The PDK used here is ASAP7 with modified .lib files: the timing, capacitance and power values were changed, while the .lef, .gds and wire RC files are unchanged. All results below are for the modified .lib, and differ from what the original PDK gives.

<file path="config.mk">
export PLATFORM = asap7
export DESIGN_NAME = fd_pipe_reg
export DESIGN_NICKNAME = d
export VERILOG_FILES = /design/src/rtl/fd_pipe_reg_pkg.sv /design/src/rtl/fd_pipe_reg_f_exc.sv /design/src/rtl/fd_pipe_reg.sv
export SDC_FILE = /design/constraint.sdc
export NUM_CORES = 1
export LEC_CHECK = 0
export ABC_AREA = 1
export BUFFER_PORTS_ARGS = -buffer_cell BUFx2_ASAP7_75t_R
export CORE_MARGIN = 1.2
export CORE_UTILIZATION = 25
export CORNER = TC
export DETAILED_ROUTE_END_ITERATION = 16
export PLACE_DENSITY_LB_ADDON = 0.15
export SETUP_SLACK_MARGIN = 5.0
export SKIP_CTS_REPAIR_TIMING = 1
export SYNTH_ARGS = -nofsm -noshare
export SYNTH_HDL_FRONTEND = slang
export SYNTH_SLANG_ARGS = --single-unit
export TC_NLDM_LIB_FILES = /design/modified/asap7sc7p5t_AO_RVT_TT_nldm_211120.lib /design/modified/asap7sc7p5t_INVBUF_RVT_TT_nldm_220122.lib /design/modified/asap7sc7p5t_OA_RVT_TT_nldm_211120.lib /design/modified/asap7sc7p5t_SIMPLE_RVT_TT_nldm_211120.lib /design/modified/asap7sc7p5t_SEQ_RVT_TT_nldm_220123.lib
</file>
<file path="constraint.sdc">
# times in ps, capacitances in fF
create_clock -name clk -period 410 [get_ports clk]
set_clock_uncertainty 10 [all_clocks]
set_input_delay 20.5 -clock clk [delete_from_list [all_inputs] [get_ports clk]]
set_output_delay 20.5 -clock clk [all_outputs]
set_load 1 [all_outputs]
</file>
<file path="src/rtl/fd_pipe_reg_pkg.sv">
// Shared constants for the F/D pipeline register: exception codes, reset/handler PCs
// and instruction-memory bounds.
package fd_pipe_reg_pkg;

  localparam logic [5:0] ExcNone = 6'd0;
  localparam logic [5:0] ExcAdel = 6'd4;
  localparam logic [5:0] ExcRi   = 6'd10;

  localparam logic [31:0] PcResetDefault   = 32'h0000_3000;
  localparam logic [31:0] PcHandlerDefault = 32'h0000_4180;
  localparam logic [31:0] ImLoDefault      = 32'h0000_3000;
  localparam logic [31:0] ImHiDefault      = 32'h0000_6ffc;

  localparam logic [31:0] InstrNop = 32'h0000_0000;

endpackage

</file>
<file path="src/rtl/fd_pipe_reg_f_exc.sv">
// Combinational fetch-address check: flags misaligned or out-of-range PCs as AdEL.
module f_exc
  import fd_pipe_reg_pkg::*;
#(
  parameter logic [31:0] IM_LO = ImLoDefault,
  parameter logic [31:0] IM_HI = ImHiDefault
) (
  input  logic [31:0] pc_f,
  output logic [5:0]  exccode_f
);

  logic misaligned;
  logic out_of_range;

  // Unsigned compare, so a wrapped address such as 32'hffff_fffc falls above IM_HI.
  assign misaligned   = (pc_f[1:0] != 2'b00);
  assign out_of_range = (pc_f < IM_LO) || (pc_f > IM_HI);

  always_comb begin
    exccode_f = ExcNone;
    if (misaligned || out_of_range) begin
      exccode_f = ExcAdel;
    end
  end

endmodule

</file>
<file path="src/rtl/fd_pipe_reg.sv">
// F/D pipeline register: samples fetch PC/instruction each enabled cycle and carries the
// fetch-stage exception code into decode.
module fd_pipe_reg
  import fd_pipe_reg_pkg::*;
#(
  parameter logic [31:0] PC_RESET   = PcResetDefault,
  parameter logic [31:0] PC_HANDLER = PcHandlerDefault,
  parameter logic [31:0] IM_LO      = ImLoDefault,
  parameter logic [31:0] IM_HI      = ImHiDefault
) (
  input  logic        clk,
  input  logic        reset,
  input  logic        en,
  input  logic        exc_flush,
  input  logic        eret_clr,
  input  logic [31:0] pc_f,
  input  logic [31:0] instr_f,
  input  logic        bd_f,
  output logic [31:0] pc_d,
  output logic [31:0] instr_d,
  output logic [5:0]  exccode_dl,
  output logic        bd_d
);

  logic [5:0]  exccode_f;
  logic [31:0] instr_fetched;

  f_exc #(
    .IM_LO (IM_LO),
    .IM_HI (IM_HI)
  ) u_f_exc (
    .pc_f      (pc_f),
    .exccode_f (exccode_f)
  );

  // A faulting fetch delivers a nop so decode never acts on garbage.
  assign instr_fetched = (exccode_f != ExcNone) ? InstrNop : instr_f;

  // Flush outranks stall; ERET clear is ignored while stalled since ERET stays in D.
  always_ff @(posedge clk) begin
    if (reset) begin
      pc_d       <= PC_RESET;
      instr_d    <= InstrNop;
      exccode_dl <= ExcNone;
      bd_d       <= 1'b0;
    end else if (exc_flush) begin
      pc_d       <= PC_HANDLER;
      instr_d    <= InstrNop;
      exccode_dl <= ExcNone;
      bd_d       <= 1'b0;
    end else if (en) begin
      pc_d <= pc_f;
      if (eret_clr) begin
        instr_d    <= InstrNop;
        exccode_dl <= ExcNone;
        bd_d       <= 1'b0;
      end else begin
        instr_d    <= instr_fetched;
        exccode_dl <= exccode_f;
        bd_d       <= bd_f;
      end
    end
  end

endmodule

</file>
<file path="asap7_excerpts/config.mk">
# From asap7/config.mk (excerpt)
# A value set with ?= is a default, which the design's own settings replace.
export DONT_USE_CELLS          = *x1p*_ASAP7* *xp*_ASAP7*
export DONT_USE_CELLS          += SDF* ICG*
export IO_PLACER_H             ?= M4
export IO_PLACER_V             ?= M5
export PLACE_DENSITY ?= 0.60
export MIN_ROUTING_LAYER       ?= M2
export MIN_CLK_ROUTING_LAYER   ?= M4
export MAX_ROUTING_LAYER       ?= M7
</file>
<file path="asap7_excerpts/tech.lef">
# From asap7/lef/asap7_tech_1x_201209.lef (excerpt)
LAYER M1
  TYPE ROUTING ;
  DIRECTION VERTICAL ;
  PITCH 0.036 ;
  WIDTH 0.018 ;
END M1
LAYER M2
  TYPE ROUTING ;
  DIRECTION HORIZONTAL ;
  WIDTH 0.018 ;
  PITCH 0.045 0.036 ;
END M2
LAYER M3
  TYPE ROUTING ;
  DIRECTION VERTICAL ;
  PITCH 0.036 ;
  WIDTH 0.018 ;
END M3
LAYER M4
  TYPE ROUTING ;
  DIRECTION HORIZONTAL ;
  PITCH 0.048 ;
  WIDTH 0.024 ;
END M4
LAYER M5
  TYPE ROUTING ;
  DIRECTION VERTICAL ;
  PITCH 0.048 ;
  WIDTH 0.024 ;
END M5
LAYER M6
  TYPE ROUTING ;
  DIRECTION HORIZONTAL ;
  PITCH 0.064 ;
  WIDTH 0.032 ;
END M6
LAYER M7
  TYPE ROUTING ;
  DIRECTION VERTICAL ;
  PITCH 0.064 ;
  WIDTH 0.032 ;
  TYPE ROUTING ;
  DIRECTION VERTICAL ;
END M7
# From asap7/lef/asap7sc7p5t_28_R_1x_220121a.lef (excerpt)
SITE asap7sc7p5t
  CLASS CORE ;
  SIZE 0.054 BY 0.270 ;
END asap7sc7p5t
</file>
<file path="asap7_excerpts/setRC.tcl">
# From asap7/setRC.tcl (excerpt)
# Resistance in kohm and capacitance in fF, per um of wire. Final timing uses extracted values instead.
set_layer_rc -layer M2 -resistance 4.62311E-02 -capacitance 1.84542E-01
set_layer_rc -layer M3 -resistance 3.63251E-02 -capacitance 1.53955E-01
set_layer_rc -layer M4 -resistance 2.03083E-02 -capacitance 1.89434E-01
set_layer_rc -layer M5 -resistance 1.93005E-02 -capacitance 1.71593E-01
set_layer_rc -layer M6 -resistance 1.18619E-02 -capacitance 1.76146E-01
set_layer_rc -layer M7 -resistance 1.25311E-02 -capacitance 1.47030E-01
set_wire_rc -signal -resistance 3.23151E-02 -capacitance 1.73323E-01
set_wire_rc -clock -resistance 5.13971E-02 -capacitance 1.44549E-01
</file>
<file path="asap7_excerpts/modified/cells.lib">
/* modified .lib (not the original values) */
/* Excerpt of the modified library that the flow read. It holds, for a selection of cell families,
   the type with the most total area after synthesis (run 1). It also covers part of the worst setup
   path after layout (run 1). Delay tables are given for some arcs of that path, cut to the rows and
   columns near its slews and loads. The other tables are samples, cut to their first index points.
   All files have the units and conditions of the first. Everything else is left out. */
/* /design/modified/asap7sc7p5t_AO_RVT_TT_nldm_211120.lib (modified) */
library (asap7sc7p5t_AO_RVT_TT_nldm_211120) {
  delay_model : table_lookup;
  capacitive_load_unit (1,ff);
  leakage_power_unit : "1pW";
  time_unit : "1ps";
  voltage_unit : "1V";
  nom_voltage : 0.7;
  lu_table_template (delay_template_7x7_x1) {
    variable_1 : input_net_transition;
    variable_2 : total_output_net_capacitance;
  }
  cell (AOI21x1_ASAP7_75t_R) {
    area : 0.11664;
    leakage_power () {
      value : 236.144;
    }
    pin (Y) {
      direction : output;
      function : "(!A1 * !B) + (!A2 * !B)";
      timing () {
        related_pin : "A2";
        timing_sense : negative_unate;
        timing_type : combinational;
        cell_rise (delay_template_7x7_x1) {
          index_1 ("80, 160, 320");
          index_2 ("0.36, 0.72, 1.44");
          values ( \
            "19.2427, 21.8133, 26.2236", \
            "25.0893, 28.4193, 34.2215", \
            "33.9631, 38.2811, 46.0737" \
          );
        }
      }
    }
    pin (A1) {
      direction : input;
      capacitance : 0.979018;
    }
    pin (A2) {
      direction : input;
      capacitance : 0.847694;
    }
    pin (B) {
      direction : input;
      capacitance : 0.998246;
    }
  }
}
/* /design/modified/asap7sc7p5t_INVBUF_RVT_TT_nldm_220122.lib (modified) */
library (asap7sc7p5t_INVBUF_RVT_TT_nldm_211120) {
  lu_table_template (delay_template_7x7_x1) {
    variable_1 : input_net_transition;
    variable_2 : total_output_net_capacitance;
  }
  cell (BUFx2_ASAP7_75t_R) {
    area : 0.0729;
    leakage_power () {
      value : 267.395;
    }
    pin (Y) {
      direction : output;
      function : "A";
      timing () {
        related_pin : "A";
        timing_sense : positive_unate;
        timing_type : combinational;
        cell_fall (delay_template_7x7_x1) {
          index_1 ("20, 40");
          index_2 ("1.44, 2.88, 5.76");
          values ( \
            "29.3162, 32.9875, 39.3791", \
            "37.2337, 41.1086, 47.608" \
          );
        }
      }
    }
    pin (A) {
      direction : input;
      capacitance : 0.635792;
    }
  }
  cell (INVx1_ASAP7_75t_R) {
    area : 0.04374;
    leakage_power () {
      value : 102.829;
    }
    pin (Y) {
      direction : output;
      function : "!A";
      timing () {
        related_pin : "A";
        timing_sense : negative_unate;
        timing_type : combinational;
        cell_rise (delay_template_7x7_x1) {
          index_1 ("5, 10");
          index_2 ("0.72, 1.44, 2.88");
          values ( \
            "8.84115, 12.5968, 19.9366", \
            "11.1352, 14.8684, 22.1605" \
          );
        }
      }
    }
    pin (A) {
      direction : input;
      capacitance : 0.681921;
    }
  }
}
/* /design/modified/asap7sc7p5t_OA_RVT_TT_nldm_211120.lib (modified) */
library (asap7sc7p5t_OA_RVT_TT_nldm_211120) {
  lu_table_template (delay_template_7x7_x1) {
    variable_1 : input_net_transition;
    variable_2 : total_output_net_capacitance;
  }
  power_lut_template (power_template_7x7_x1) {
    variable_1 : input_transition_time;
    variable_2 : total_output_net_capacitance;
  }
  cell (OA21x2_ASAP7_75t_R) {
    area : 0.10206;
    leakage_power () {
      value : 254.285;
    }
    pin (Y) {
      direction : output;
      function : "(A1 * B) + (A2 * B)";
      timing () {
        related_pin : "A1";
        timing_sense : positive_unate;
        timing_type : combinational;
        cell_rise (delay_template_7x7_x1) {
          index_1 ("5, 10");
          index_2 ("1.44, 2.88");
          values ( \
            "24.4005, 28.6667", \
            "26.1599, 30.4232" \
          );
        }
      }
      internal_power () {
        related_pin : "B";
        when : "(!A1 * A2)";
        rise_power (power_template_7x7_x1) {
          index_1 ("5, 10, 20");
          index_2 ("1.44, 2.88, 5.76");
          values ( \
            "0.224838, 0.235703, 0.246727", \
            "0.220045, 0.230582, 0.241888", \
            "0.214628, 0.219506, 0.231785" \
          );
        }
      }
    }
    pin (A1) {
      direction : input;
      capacitance : 0.615699;
    }
    pin (A2) {
      direction : input;
      capacitance : 0.649229;
    }
    pin (B) {
      direction : input;
      capacitance : 0.635646;
    }
  }
}
/* /design/modified/asap7sc7p5t_SIMPLE_RVT_TT_nldm_211120.lib (modified) */
library (asap7sc7p5t_SIMPLE_RVT_TT_nldm_211120) {
  lu_table_template (delay_template_7x7_x1) {
    variable_1 : input_net_transition;
    variable_2 : total_output_net_capacitance;
  }
  power_lut_template (power_template_7x7_x1) {
    variable_1 : input_transition_time;
    variable_2 : total_output_net_capacitance;
  }
  cell (AND3x1_ASAP7_75t_R) {
    area : 0.08748;
    leakage_power () {
      value : 222.68;
    }
    pin (Y) {
      direction : output;
      function : "(A * B * C)";
      timing () {
        related_pin : "C";
        timing_sense : positive_unate;
        timing_type : combinational;
        cell_rise (delay_template_7x7_x1) {
          index_1 ("10, 20");
          index_2 ("1.44, 2.88");
          values ( \
            "37.2755, 45.8688", \
            "39.5918, 48.1644" \
          );
        }
      }
    }
    pin (A) {
      direction : input;
      capacitance : 0.595653;
    }
    pin (B) {
      direction : input;
      capacitance : 0.558545;
    }
    pin (C) {
      direction : input;
      capacitance : 0.557813;
    }
  }
  cell (NAND2x2_ASAP7_75t_R) {
    area : 0.1458;
    leakage_power () {
      value : 290.129;
    }
    pin (Y) {
      direction : output;
      function : "(!A) + (!B)";
      timing () {
        related_pin : "A";
        timing_sense : negative_unate;
        timing_type : combinational;
        cell_rise (delay_template_7x7_x1) {
          index_1 ("20, 40, 80");
          index_2 ("2.88, 5.76, 11.52");
          values ( \
            "31.9599, 41.9564, 61.6412", \
            "43.2346, 54.8672, 74.7591", \
            "59.305, 74.9772, 99.7226" \
          );
        }
      }
    }
    pin (A) {
      direction : input;
      capacitance : 2.32568;
    }
    pin (B) {
      direction : input;
      capacitance : 2.46782;
    }
  }
  cell (NOR2x1_ASAP7_75t_R) {
    area : 0.08748;
    pin (Y) {
      direction : output;
      function : "(!A * !B)";
      timing () {
        related_pin : "B";
        timing_sense : negative_unate;
        timing_type : combinational;
        cell_fall (delay_template_7x7_x1) {
          index_1 ("20, 40, 80, 160");
          index_2 ("0.72, 1.44");
          values ( \
            "14.0185, 17.8009", \
            "18.334, 23.4893", \
            "24.2261, 31.1526", \
            "32.3702, 41.8217" \
          );
        }
      }
    }
    pin (A) {
      direction : input;
      capacitance : 1.12152;
    }
    pin (B) {
      direction : input;
      capacitance : 1.13924;
    }
  }
  cell (NOR2x2_ASAP7_75t_R) {
    area : 0.1458;
    leakage_power () {
      value : 251.113;
    }
    pin (Y) {
      direction : output;
      function : "(!A * !B)";
      internal_power () {
        related_pin : "B";
        rise_power (power_template_7x7_x1) {
          index_1 ("5, 10, 20");
          index_2 ("1.44, 2.88, 5.76");
          values ( \
            "0.713262, 0.722736, 0.734779", \
            "0.696272, 0.713005, 0.728449", \
            "0.677584, 0.690471, 0.699293" \
          );
        }
      }
    }
    pin (A) {
      direction : input;
      capacitance : 2.16248;
    }
    pin (B) {
      direction : input;
      capacitance : 2.29693;
    }
  }
  cell (TIELOx1_ASAP7_75t_R) {
    area : 0.04374;
    leakage_power () {
      value : 3.55952;
    }
    pin (L) {
      direction : output;
      function : "0";
    }
  }
}
/* /design/modified/asap7sc7p5t_SEQ_RVT_TT_nldm_220123.lib (modified) */
library (asap7sc7p5t_SEQ_RVT_TT_nldm_220123) {
  lu_table_template (delay_template_7x7) {
    variable_1 : input_net_transition;
    variable_2 : total_output_net_capacitance;
  }
  power_lut_template (passive_power_template_7x1) {
    variable_1 : input_transition_time;
  }
  cell (DFFHQNx1_ASAP7_75t_R) {
    area : 0.2916;
    leakage_power () {
      value : 383.661;
    }
    pin (QN) {
      direction : output;
      function : "IQN";
      timing () {
        related_pin : "CLK";
        timing_sense : non_unate;
        timing_type : rising_edge;
        cell_rise (delay_template_7x7) {
          index_1 ("5, 10, 20");
          index_2 ("0.72, 1.44, 2.88");
          values ( \
            "61.4201, 67.8036, 78.2003", \
            "63.6808, 70.0715, 80.4704", \
            "67.9492, 74.3417, 84.7394" \
          );
        }
      }
    }
    pin (CLK) {
      direction : input;
      capacitance : 0.436757;
      internal_power () {
        when : "(!D * !QN)";
        fall_power (passive_power_template_7x1) {
          index_1 ("5, 10");
          values ( \
            "0.614006, 0.610333" \
          );
        }
      }
    }
    pin (D) {
      direction : input;
      capacitance : 0.514116;
    }
    ff (IQN,IQNN) {
      clocked_on : "CLK";
      next_state : "!D";
    }
  }
}
</file>
The following results are with the modified .lib, not the original.
# Yosys cells after proc, flatten, opt, wreduce, memory -nomap -nowiden
# Index checks and enable logic that the tools add are counted.
# totals
out_inout_bits	71
in_bits	70
wordCells	20
regBits	71
# classes
n_mux	7
magnitude_cmp	2
n_reduce_logical	6
# op_table
operator	n
$mux 32	2
$gt 32x15->1 const B	1
$lt 32x14->1 const B	1
$mux 15	2
$mux 6	1
$reduce_bool 6->1	1
$reduce_bool 2->1	2
$mux 3	1
$logic_or 1x1->1	2
$reduce_or 2->1	1
$mux 1	1

# Logic depth before layout (Yosys ltp)
# Gate-level depths: netlist (run 1).
# depth
ltp_word	7
depth_mapped	8

# Hierarchy
# Synthesis (run 1) repeated with hierarchy kept, for this count alone.
# hier_totals
cells_unflattened	412
hier_area_um2	50.972
# modules_own_cells
module	cells_each	seq_area_each_um2	area_each_um2	instances
fd_pipe_reg	385	20.704	48.406	1
f_exc	27	0.000	2.566	1

# Worst setup path before layout (run 1)
# No wires, ideal clock.
# synth_timing
path_kind	input -> register
start	input port pc_f[14]
end	register instr_d[12]
setup_ps	11.3
t_arrival_ps	215.5
t_required_ps	388.7
cell_stages	7
slack_ps	173.1
path_cell_list	AND3x1 -> NOR2x2 -> NAND2x2 -> NOR2x2 -> BUFx6f -> AOI21x1 -> NOR2x2
# synth_between
elab_chain_cells	7
# synth_lines
element	line	text
from (decl)	fd_pipe_reg.sv:16	input logic [31:0] pc_f,
$lt 32x14->1 or $gt 32x15->1 (tied branches)	fd_pipe_reg_f_exc.sv:17	assign out_of_range = (pc_f < IM_LO) || (pc_f > IM_HI);
$logic_or 1x1->1 (*)	fd_pipe_reg_f_exc.sv:17	
$logic_or 1x1->1 (*)	fd_pipe_reg_f_exc.sv:21	if (misaligned || out_of_range) begin
$mux 3 (*)	fd_pipe_reg_f_exc.sv:21	
$reduce_bool 6->1 (*)	fd_pipe_reg.sv:37	assign instr_fetched = (exccode_f != ExcNone) ? InstrNop : instr_f;
$mux 32 (*)	fd_pipe_reg.sv:37	
$mux 32 (*)	fd_pipe_reg.sv:53	if (eret_clr) begin
to (signal assigned)	fd_pipe_reg.sv:43	instr_d <= InstrNop;
to (signal assigned)	fd_pipe_reg.sv:54	instr_d <= InstrNop;
to (signal assigned)	fd_pipe_reg.sv:58	instr_d <= instr_fetched;
to (decl)	fd_pipe_reg.sv:20	output logic [31:0] instr_d,
# Mark *: on every way between the ends. The rest lies on a longest branch, timed or not.
# A chain may end at the register's enable or synchronous reset.

# Final worst setup path (run 1)
# layout_timing
start	input port pc_f[14]
end	register instr_d[3]
# The elaborated chain is that of the path after synthesis.

# Use of the excerpt's cells after synthesis (run 1)
# synth_cells_by_type
cell	n	total_area_um2
DFFHQNx1	66	19.246
OA21x2	52	5.307
NOR2x2	36	5.249
NOR2x1	46	4.024
AOI21x1	34	3.966
INVx1	74	3.237
AND3x1	24	2.100
BUFx2	21	1.531
NAND2x2	3	0.437
TIELOx1	1	0.044
other types (15)	33	4.243
total	390	49.382

# Cell delays on the worst setup path of the routed design (run 1)
# Loads are pin plus wire capacitance. Wire resistance can move a delay away from a plain table lookup.
# layout_launch
path_kind	input -> register
input_arrival_ps	20.5
# layout_path_arcs
cell	pins	edge_in_out	wire_delay_in_ps	input_transition_ps	fanout	load_cap_fF	cell_delay_ps	out_arrival_ps
BUFx2	A to Y	rise to rise	0.1	0.2	1	0.78	17.0	37.6
BUFx2	A to Y	rise to rise	0.1	9.6	3	2.45	25.9	63.5
AND3x1	C to Y	rise to rise	0.2	18.6	1	2.36	44.6	108.3
NOR2x2	B to Y	rise to fall	0.2	36.0	1	3.17	22.9	131.4
NAND2x2	A to Y	fall to rise	1.0	25.1	2	3.41	36.7	169.2
NOR2x2	B to Y	rise to fall	0.1	41.7	32	34.01	72.8	242.1
AOI21x1	A2 to Y	fall to rise	26.7	183.3	1	1.27	34.5	303.3
NOR2x1	B to Y	rise to fall	0.1	40.4	1	0.68	18.1	321.5
BUFx2	A to Y	fall to fall	0.0	22.6	1	0.64	28.3	349.8
# layout_capture
t_arrival_ps	349.9
t_required_ps	475.2
slack_ps	125.4

The following results are with the modified .lib, not the original.
==> key figures, run 1 <==
Flow run
  • Max-cap viol count: 0

Detailed routing
  • 1st-iter DRT viols: 61
  • Via density per instance: 5.47
  • Pre-antenna DRT Iters: 2
  • DRT Wirelength: 1.25 mm
  • Via count: 4122
  • DR WL/cell: 1.65 um
  • DRC viols: 0
  • ANT nets after route: 0

Clocking
  • Clock Path Buffers: 2
  • Clock Pin Slew Worst Setup and Hold Paths: 29 ps
  • TritonCTS Buffers: 9
  • Root Driver: BUFx4
  • Clock latency on the worst-skew pair: 81 ps
  • CTS tree: built
  • Clock Sinks: 66
  • CTS H-tree lvls: 3

Run status
  • Status: finished, violations left
  • Failing checks: negative hold slack

Die
  • Total I/O pin count: 141
  • FP Rows: 51
  • Die W: 16.5 um
  • Initial Util: 25.6%
  • Core area: 193 sq um
  • Die ar.: 271 sq um
  • Die Y: 16.5 um

Power and ir drop
  • Lkg Pwr: 0.117 uW
  • Max VDD drop: 0.00146 V
  • Power Dens Cells: 5650 nW/um^2

Layout
  • Share of post-route cells with drive strength above 1: 60.3%
  • Fin nets: 717
  • Finished Layout Cells: 754
  • Commonest non-fill, non-tap cell in the layout: BUFx2
  • Synth-to-Final Area Change: 44.6%
  • Commonest non-fill, non-tap cells in the layout: 262 x BUFx2, 73 x INVx1, 66 x DFFHQNx1
  • # fillers: 1041
  • # diodes: 0

Timing
  • # setup viols final: 0
  • Max frequency: 3510 MHz
  • Slew Viols, Final: 0
  • Slew HR: 32.5%
  • Actual slew at the worst max-slew pin: 216 ps
  • Smallest hold slack: -28.9 ps
  • RSZ-0062 raised after global routing: false
  • Final Critical Period: 285 ps
  • Final hold vios: 22
  • Setup_tns: 0 ps
  • Tcrit/Tclk final: 69.4%

Global routing
  • All-Layer GR Usage: 5.34%
  • Largest net degree at the start of global routing: 45
  • GRT overflow: 0
  • Vias in the first global route: 3684
  • First-pass GRT wire length: 1.78 mm

Synthesis
  • Synth top area share: 39.0%
  • Gate Count Post-Synth: 390
  • Syn_area_per_cell: 0.127 sq um
  • Largest cells by area after synthesis: DFFHQNx1 39%, OA21x2 11%, NOR2x2 11%
  • Asr flop ratio synth: 0%
  • Yosys top cell by area: DFFHQNx1
  • Sequential area share after synthesis: 39.0%
  • Yosys cell types: 25
  • Seq cells post-synth: 66
  • Main synth FF type: DFFHQNx1
  • Synth warnings: 1
  • Cell area after synthesis: 49.4 sq um

Worst setup path
  • CP bufs+invs: 3
  • Worst Path Arrival: 350 ps
  • Kind of end point of the critical path: flop
  • Setup crit start kind: input pin
  • CP max stage delay: 73 ps
  • CP max stage cell: NOR2x2
  • Most frequent CP cell: BUFx2
  • CP Cell Sequence: BUFx2 > BUFx2 > AND3x1 > NOR2x2 > NAND2x2 > NOR2x2 > AOI21x1 > NOR2x1 > BUFx2
  • Reg2Reg Launch Point: bd_d$_SDFFE_PP0P_
  • WS Path Type: input pin to flop
  • Setup crit start: pc_f[14]
  • Top Family by Delay on Critical Path: simple AND/OR/NAND/NOR gates
  • Critical path data required time: 475 ps
  • CP Max Fanout: 32

Worst hold path
  • Hold Crit Class: input pin to flop
  • Min-delay src: instr_f[6]

Place
  • Final GP Congestion: 0.514
  • Port-buffer cells: 135
  • Placed Cells incl. Taps: 610
  • Hpwl dp: 867 um
power by group:
group	leakage [uW]	internal (uW)	switching [uW]
clock	0.00313	41.0	73.7
sequential	0.0244	207	1.70
combinational	0.0896	41.0	38.7
total	0.117	289	114
path summary, 6_finish.rpt:
| kind | end | slack, ps | depth (start not counted) |
|---|---|---|---|
| worst max-delay path | instr_d[3]$_SDFFE_PP0P_ | 125 | 9 |
| worst max register to register | bd_d$_SDFFE_PP0P_ | 216 | 5 |
| worst min register to register | instr_d[0]$_SDFFE_PP0P_ | 77 | 3 |
| worst min-delay path | instr_d[6]$_SDFFE_PP0P_ | -29 | 4 |
flip-flops by register name, indices dropped and copies added (netlist names):
name	flops
bd_d	1
exccode_dl	1
instr_d	32
pc_d	32
layer usage:
metal	up-vias	wire [um]	GRT usage, %
M7	-	0	0
M3	208	578	10.0
M4	87	129	3.55
M5	0	83	2.65
M6	0	0	0
M1	1715	-	-
M2	2112	454	10.1
cell type report:
class	instances	area [sq um]	share of cell area [%]
clock buffer	9	0.919	1.29
timing repair buffer	273	20.4	28.5
tie	5	0.219	0.306
sequential	66	19.2	27.0
tap	102	2.97	4.17
multi-input combinational	216	23.8	33.3
inverter	76	3.41	4.78
clock inverter	7	0.496	0.694
per-stage QoR:
stage	instance area, sq um	setup slack [ps]	power (uW)	hold slack [ps]	utilization, %
5_1_grt	71.4	121	419	-33.3	37.1
6_report	71.4	125	404	-28.9	37.1
4_1_cts	62.1	161	391	-58.6	32.2
3_3_place_gp	60.7	83.7	280	36.9	31.5
2_1_floorplan	49.6	173	260	5.23	-
3_5_place_dp	60.7	80.8	280	37.3	31.5
worst reg2reg max path, delay by kind of cell, from the launching register on:
| kind | cells | stage delay, ps |
|---|---|---|
| compound gates | 1 | 15 |
| simple gates | 1 | 12 |
| flops | 1 | 69 |
| buf+inv | 3 | 78 |
cells by family (layout without fill, tap and decap cells):
logic type | Yosys count | after routing | share of synthesized area [%]
compound gates | 94 | 94 | 21.4
buf+inv | 107 | 365 | 12.8
flops | 66 | 66 | 39.0
other cells | 1 | 5 | 0.0886
simple gates | 122 | 122 | 26.8
synth_stat cells, types with 3 or more instances:
master     n
NOR2x2    36
INVx1     74
BUFx2     21
AND3x1    24
OA21x2    52
AOI21x1   34
NAND2x2    3
AND3x2     9
AOI221x1   3
BUFx3      3
BUFx6f     3
NOR2x1    46
DFFHQNx1  66
(Power assumes the default switching activity.)
==> run 2: changes to the inputs <==
==> constraint.sdc (replaced) <==
# times in ps, capacitances in fF
create_clock -name clk -period 230 [get_ports clk]
set_clock_uncertainty 10 [all_clocks]
set_input_delay 11.5 -clock clk [delete_from_list [all_inputs] [get_ports clk]]
set_output_delay 11.5 -clock clk [all_outputs]
set_load 1 [all_outputs]
The following results are with the modified .lib, not the original.
==> run 2 against run 1 <==
The flow finishes with violations (negative hold slack, negative setup slack). Count of clock-buffer cells in the layout up 3. Non-clock buffer count increased by 43. Global-route usage is 0.10 points higher. Flip-flop and latch count stayed put. Clock power up 82%. Cell count grew 5.7%. Combinational power rose by 92%. Highest routed layer unchanged. Largest cell class is now buffers. Critical path type is now flop to primary output. Wire length is 2.1% higher. Critical endpoint is now instr_d[19]. Largest power group unchanged. Sequential power up 78%. Worst hold slack lost 6.3 ps. Register-to-register slack got worse by 180 ps.
==> key figures, run 2 (synthesis gave the netlist of run 1 again) <==
Layout
  • # diodes: 0 (unchanged)
  • Commonest non-fill, non-tap cell in the layout: BUFx2 (unchanged)
  • Commonest non-fill, non-tap cells in the layout: 203 x BUFx2, 106 x BUFx3, 71 x INVx1 (was 262 x BUFx2, 73 x INVx1, 66 x DFFHQNx1)
  • Share of post-route cells with drive strength above 1: 63.2% (was 60.3%)
  • Synth-to-Final Area Change: 56.0% (was 44.6%)
  • Fin nets: 760 (was 717)
  • Largest regs: instr_d (32), pc_d (32) (unchanged)

Worst setup path
  • Worst Path Arrival: 211 ps (was 350 ps)
  • CP Max Fanout: 2 (was 32)
  • Kind of end point of the critical path: primary output (was flop)
  • Setup crit start kind: flop (was input pin)
  • WS Path Type: flop to primary output (was input pin to flop)
  • Critical path data required time: 209 ps (was 475 ps)

Power and ir drop
  • Power Dens Cells: 9550 nW/um^2 (was 5650 nW/um^2)
  • Psw: 196 uW (was 114 uW)
  • Lkg Pwr: 0.143 uW (was 0.117 uW)
  • Sw frac: 26.7% (was 28.3%)
  • Clk pwr share: 28.5% (was 28.4%)
  • Combinational Power Share: 20.8% (was 19.8%)
  • Max VDD drop: 0.00255 V (was 0.00146 V)
  • Post-route total power: 735 uW (was 404 uW)
  • Reg power frac: 50.7% (was 51.8%)
  • Internal power: 539 uW (was 289 uW)

Die
  • Core area: 193 sq um (unchanged)
  • Total I/O pin count: 141 (unchanged)
  • Die W: 16.5 um (unchanged)
  • Initial Util: 25.6% (unchanged)
  • Die Y: 16.5 um (unchanged)
  • FP Rows: 51 (unchanged)
  • Die ar.: 271 sq um (unchanged)

Timing
  • Smallest hold slack: -35.2 ps (was -28.9 ps)
  • # setup viols final: 3 (was 0)
  • RSZ-0062 raised after global routing: true (was false)
  • Slew HR: 73.9% (was 32.5%)
  • Final Critical Period: 233 ps
  • Post-route setup slack: -2.86 ps (was 125 ps)
  • Slew Viols, Final: 0 (unchanged)
  • Setup_tns: -5.80 ps (was 0 ps)
  • Max frequency: 4290 MHz
  • Actual slew at the worst max-slew pin: 83.5 ps (was 216 ps)
  • Tcrit/Tclk final: 101%
  • Final hold vios: 29 (was 22)

Detailed routing
  • DRC viols: 0 (unchanged)
  • Via density per instance: 5.30 (was 5.47)
  • DRT Wirelength: 1.27 mm (was 1.25 mm)
  • ANT nets after route: 0 (unchanged)
  • 1st-iter DRT viols: 87 (was 61)
  • Via count: 4222 (was 4122)
  • DR WL/cell: 1.59 um (was 1.65 um)
  • WL M2: 451 um (was 454 um)
  • M4 wire length: 121 um (was 129 um)
  • M3 wire length: 609 um (was 578 um)
  • Pre-antenna DRT Iters: 4 (was 2)

Global routing
  • Global-route layer with the greatest usage: M2 (unchanged)
  • Vias in the first global route: 3669 (was 3684)
  • M3 Use GR: 10.1% (was 10.0%)
  • All-Layer GR Usage: 5.45% (was 5.34%)
  • First-pass GRT wire length: 1.80 mm (was 1.78 mm)
  • GRT overflow: 0 (unchanged)
  • M4 GRT Util: 3.00% (was 3.55%)
  • Largest net degree at the start of global routing: 41 (was 45)
  • M2 usage: 10.5% (was 10.1%)

Run status
  • Failing checks: negative hold slack, negative setup slack (was negative hold slack)
  • Status: finished, violations left (unchanged)

Clocking
  • Clock Sinks: 66 (unchanged)
  • Clock latency on the worst-skew pair: 81 ps (about the same)
  • CTS H-tree lvls: 3 (unchanged)
  • Clock Pin Slew Worst Setup and Hold Paths: 28 ps (was 29 ps)
  • Root Driver: BUFx4 (unchanged)
  • Clock Path Buffers: 2 (unchanged)
  • TritonCTS Buffers: 9 (unchanged)
  • CTS tree: built (unchanged)

Worst hold path
  • Hold Crit Class: input pin to flop (unchanged)

Place
  • Final GP Congestion: 0.508 (was 0.514)
  • Hpwl dp: 930 um (was 867 um)
  • Port-buffer cells: 135 (unchanged)

Flow run
  • Max-cap viol count: 0 (unchanged)
-- run 2: cell types whose count changed in the layout (fill, tap and decap cells not counted), sizes merged --
cell  delta
BUF     +46
INV      -3
-- run 2: power by group through the flow --
stage	clock network [uW]	registers (uW)	logic, uW
final	209	373	153
after global routing	231	373	161
after CTS	217	373	117
after detailed placement	0	388	117
after global placement	0	389	117
after floorplan	0	388	74.8
-- run 2: critical path, cell delays in order, from the launching register on --
cell	delay, ps
DFFHQNx1	80
INVx1	23
BUFx3	26
-- run 2: final timing paths --
| path | from | endpoint | slack, ps | depth (start not counted) |
|---|---|---|---|---|
| setup / recovery | instr_d[19]$_SDFFE_PP0P_ | instr_d[19] | -3 | 2 |
| hold / removal | instr_f[25] | instr_d[25]$_SDFFE_PP0P_ | -35 | 4 |
| setup reg to reg | bd_d$_SDFFE_PP0P_ | bd_d$_SDFFE_PP0P_ | 37 | 5 |
| hold reg to reg | instr_d[2]$_SDFFE_PP0P_ | instr_d[2]$_SDFFE_PP0P_ | 77 | 3 |
-- run 2: cell type report --
cell class                 instances  area [sq um]
clock buffer                      12          1.22
clock inverter                     4         0.277
tie                                5         0.219
timing repair buffer             316          25.7
multi-input combinational        216          23.9
inverter                          76          3.44
sequential                        66          19.2
tap                              102          2.97
fill                            1014           116
-- run 2: through the flow --
stage          instance area [sq um]  instances  utilization, %  hold WS, ps  setup WS (ps)
2_1_floorplan                   49.7        394               -        -3.77           2.88
3_3_place_gp                    62.7        623            32.5         27.6          -40.4
3_5_place_dp                    62.7        623            32.5         28.5          -42.2
4_1_cts                         64.2        639            33.3        -68.0          -12.0
5_1_grt                         77.0        797            40.0        -41.5          -17.8
6_report                        77.0        797            40.0        -35.2          -2.86
-- run 2: per-layer routing --
metal  vias up  part of all wire, %
M6           0                    0
M3         199                   48
M7           -                    0
M5           0                  7.0
M4          92                  9.5
M1        1801                    -
M2        2130                   35
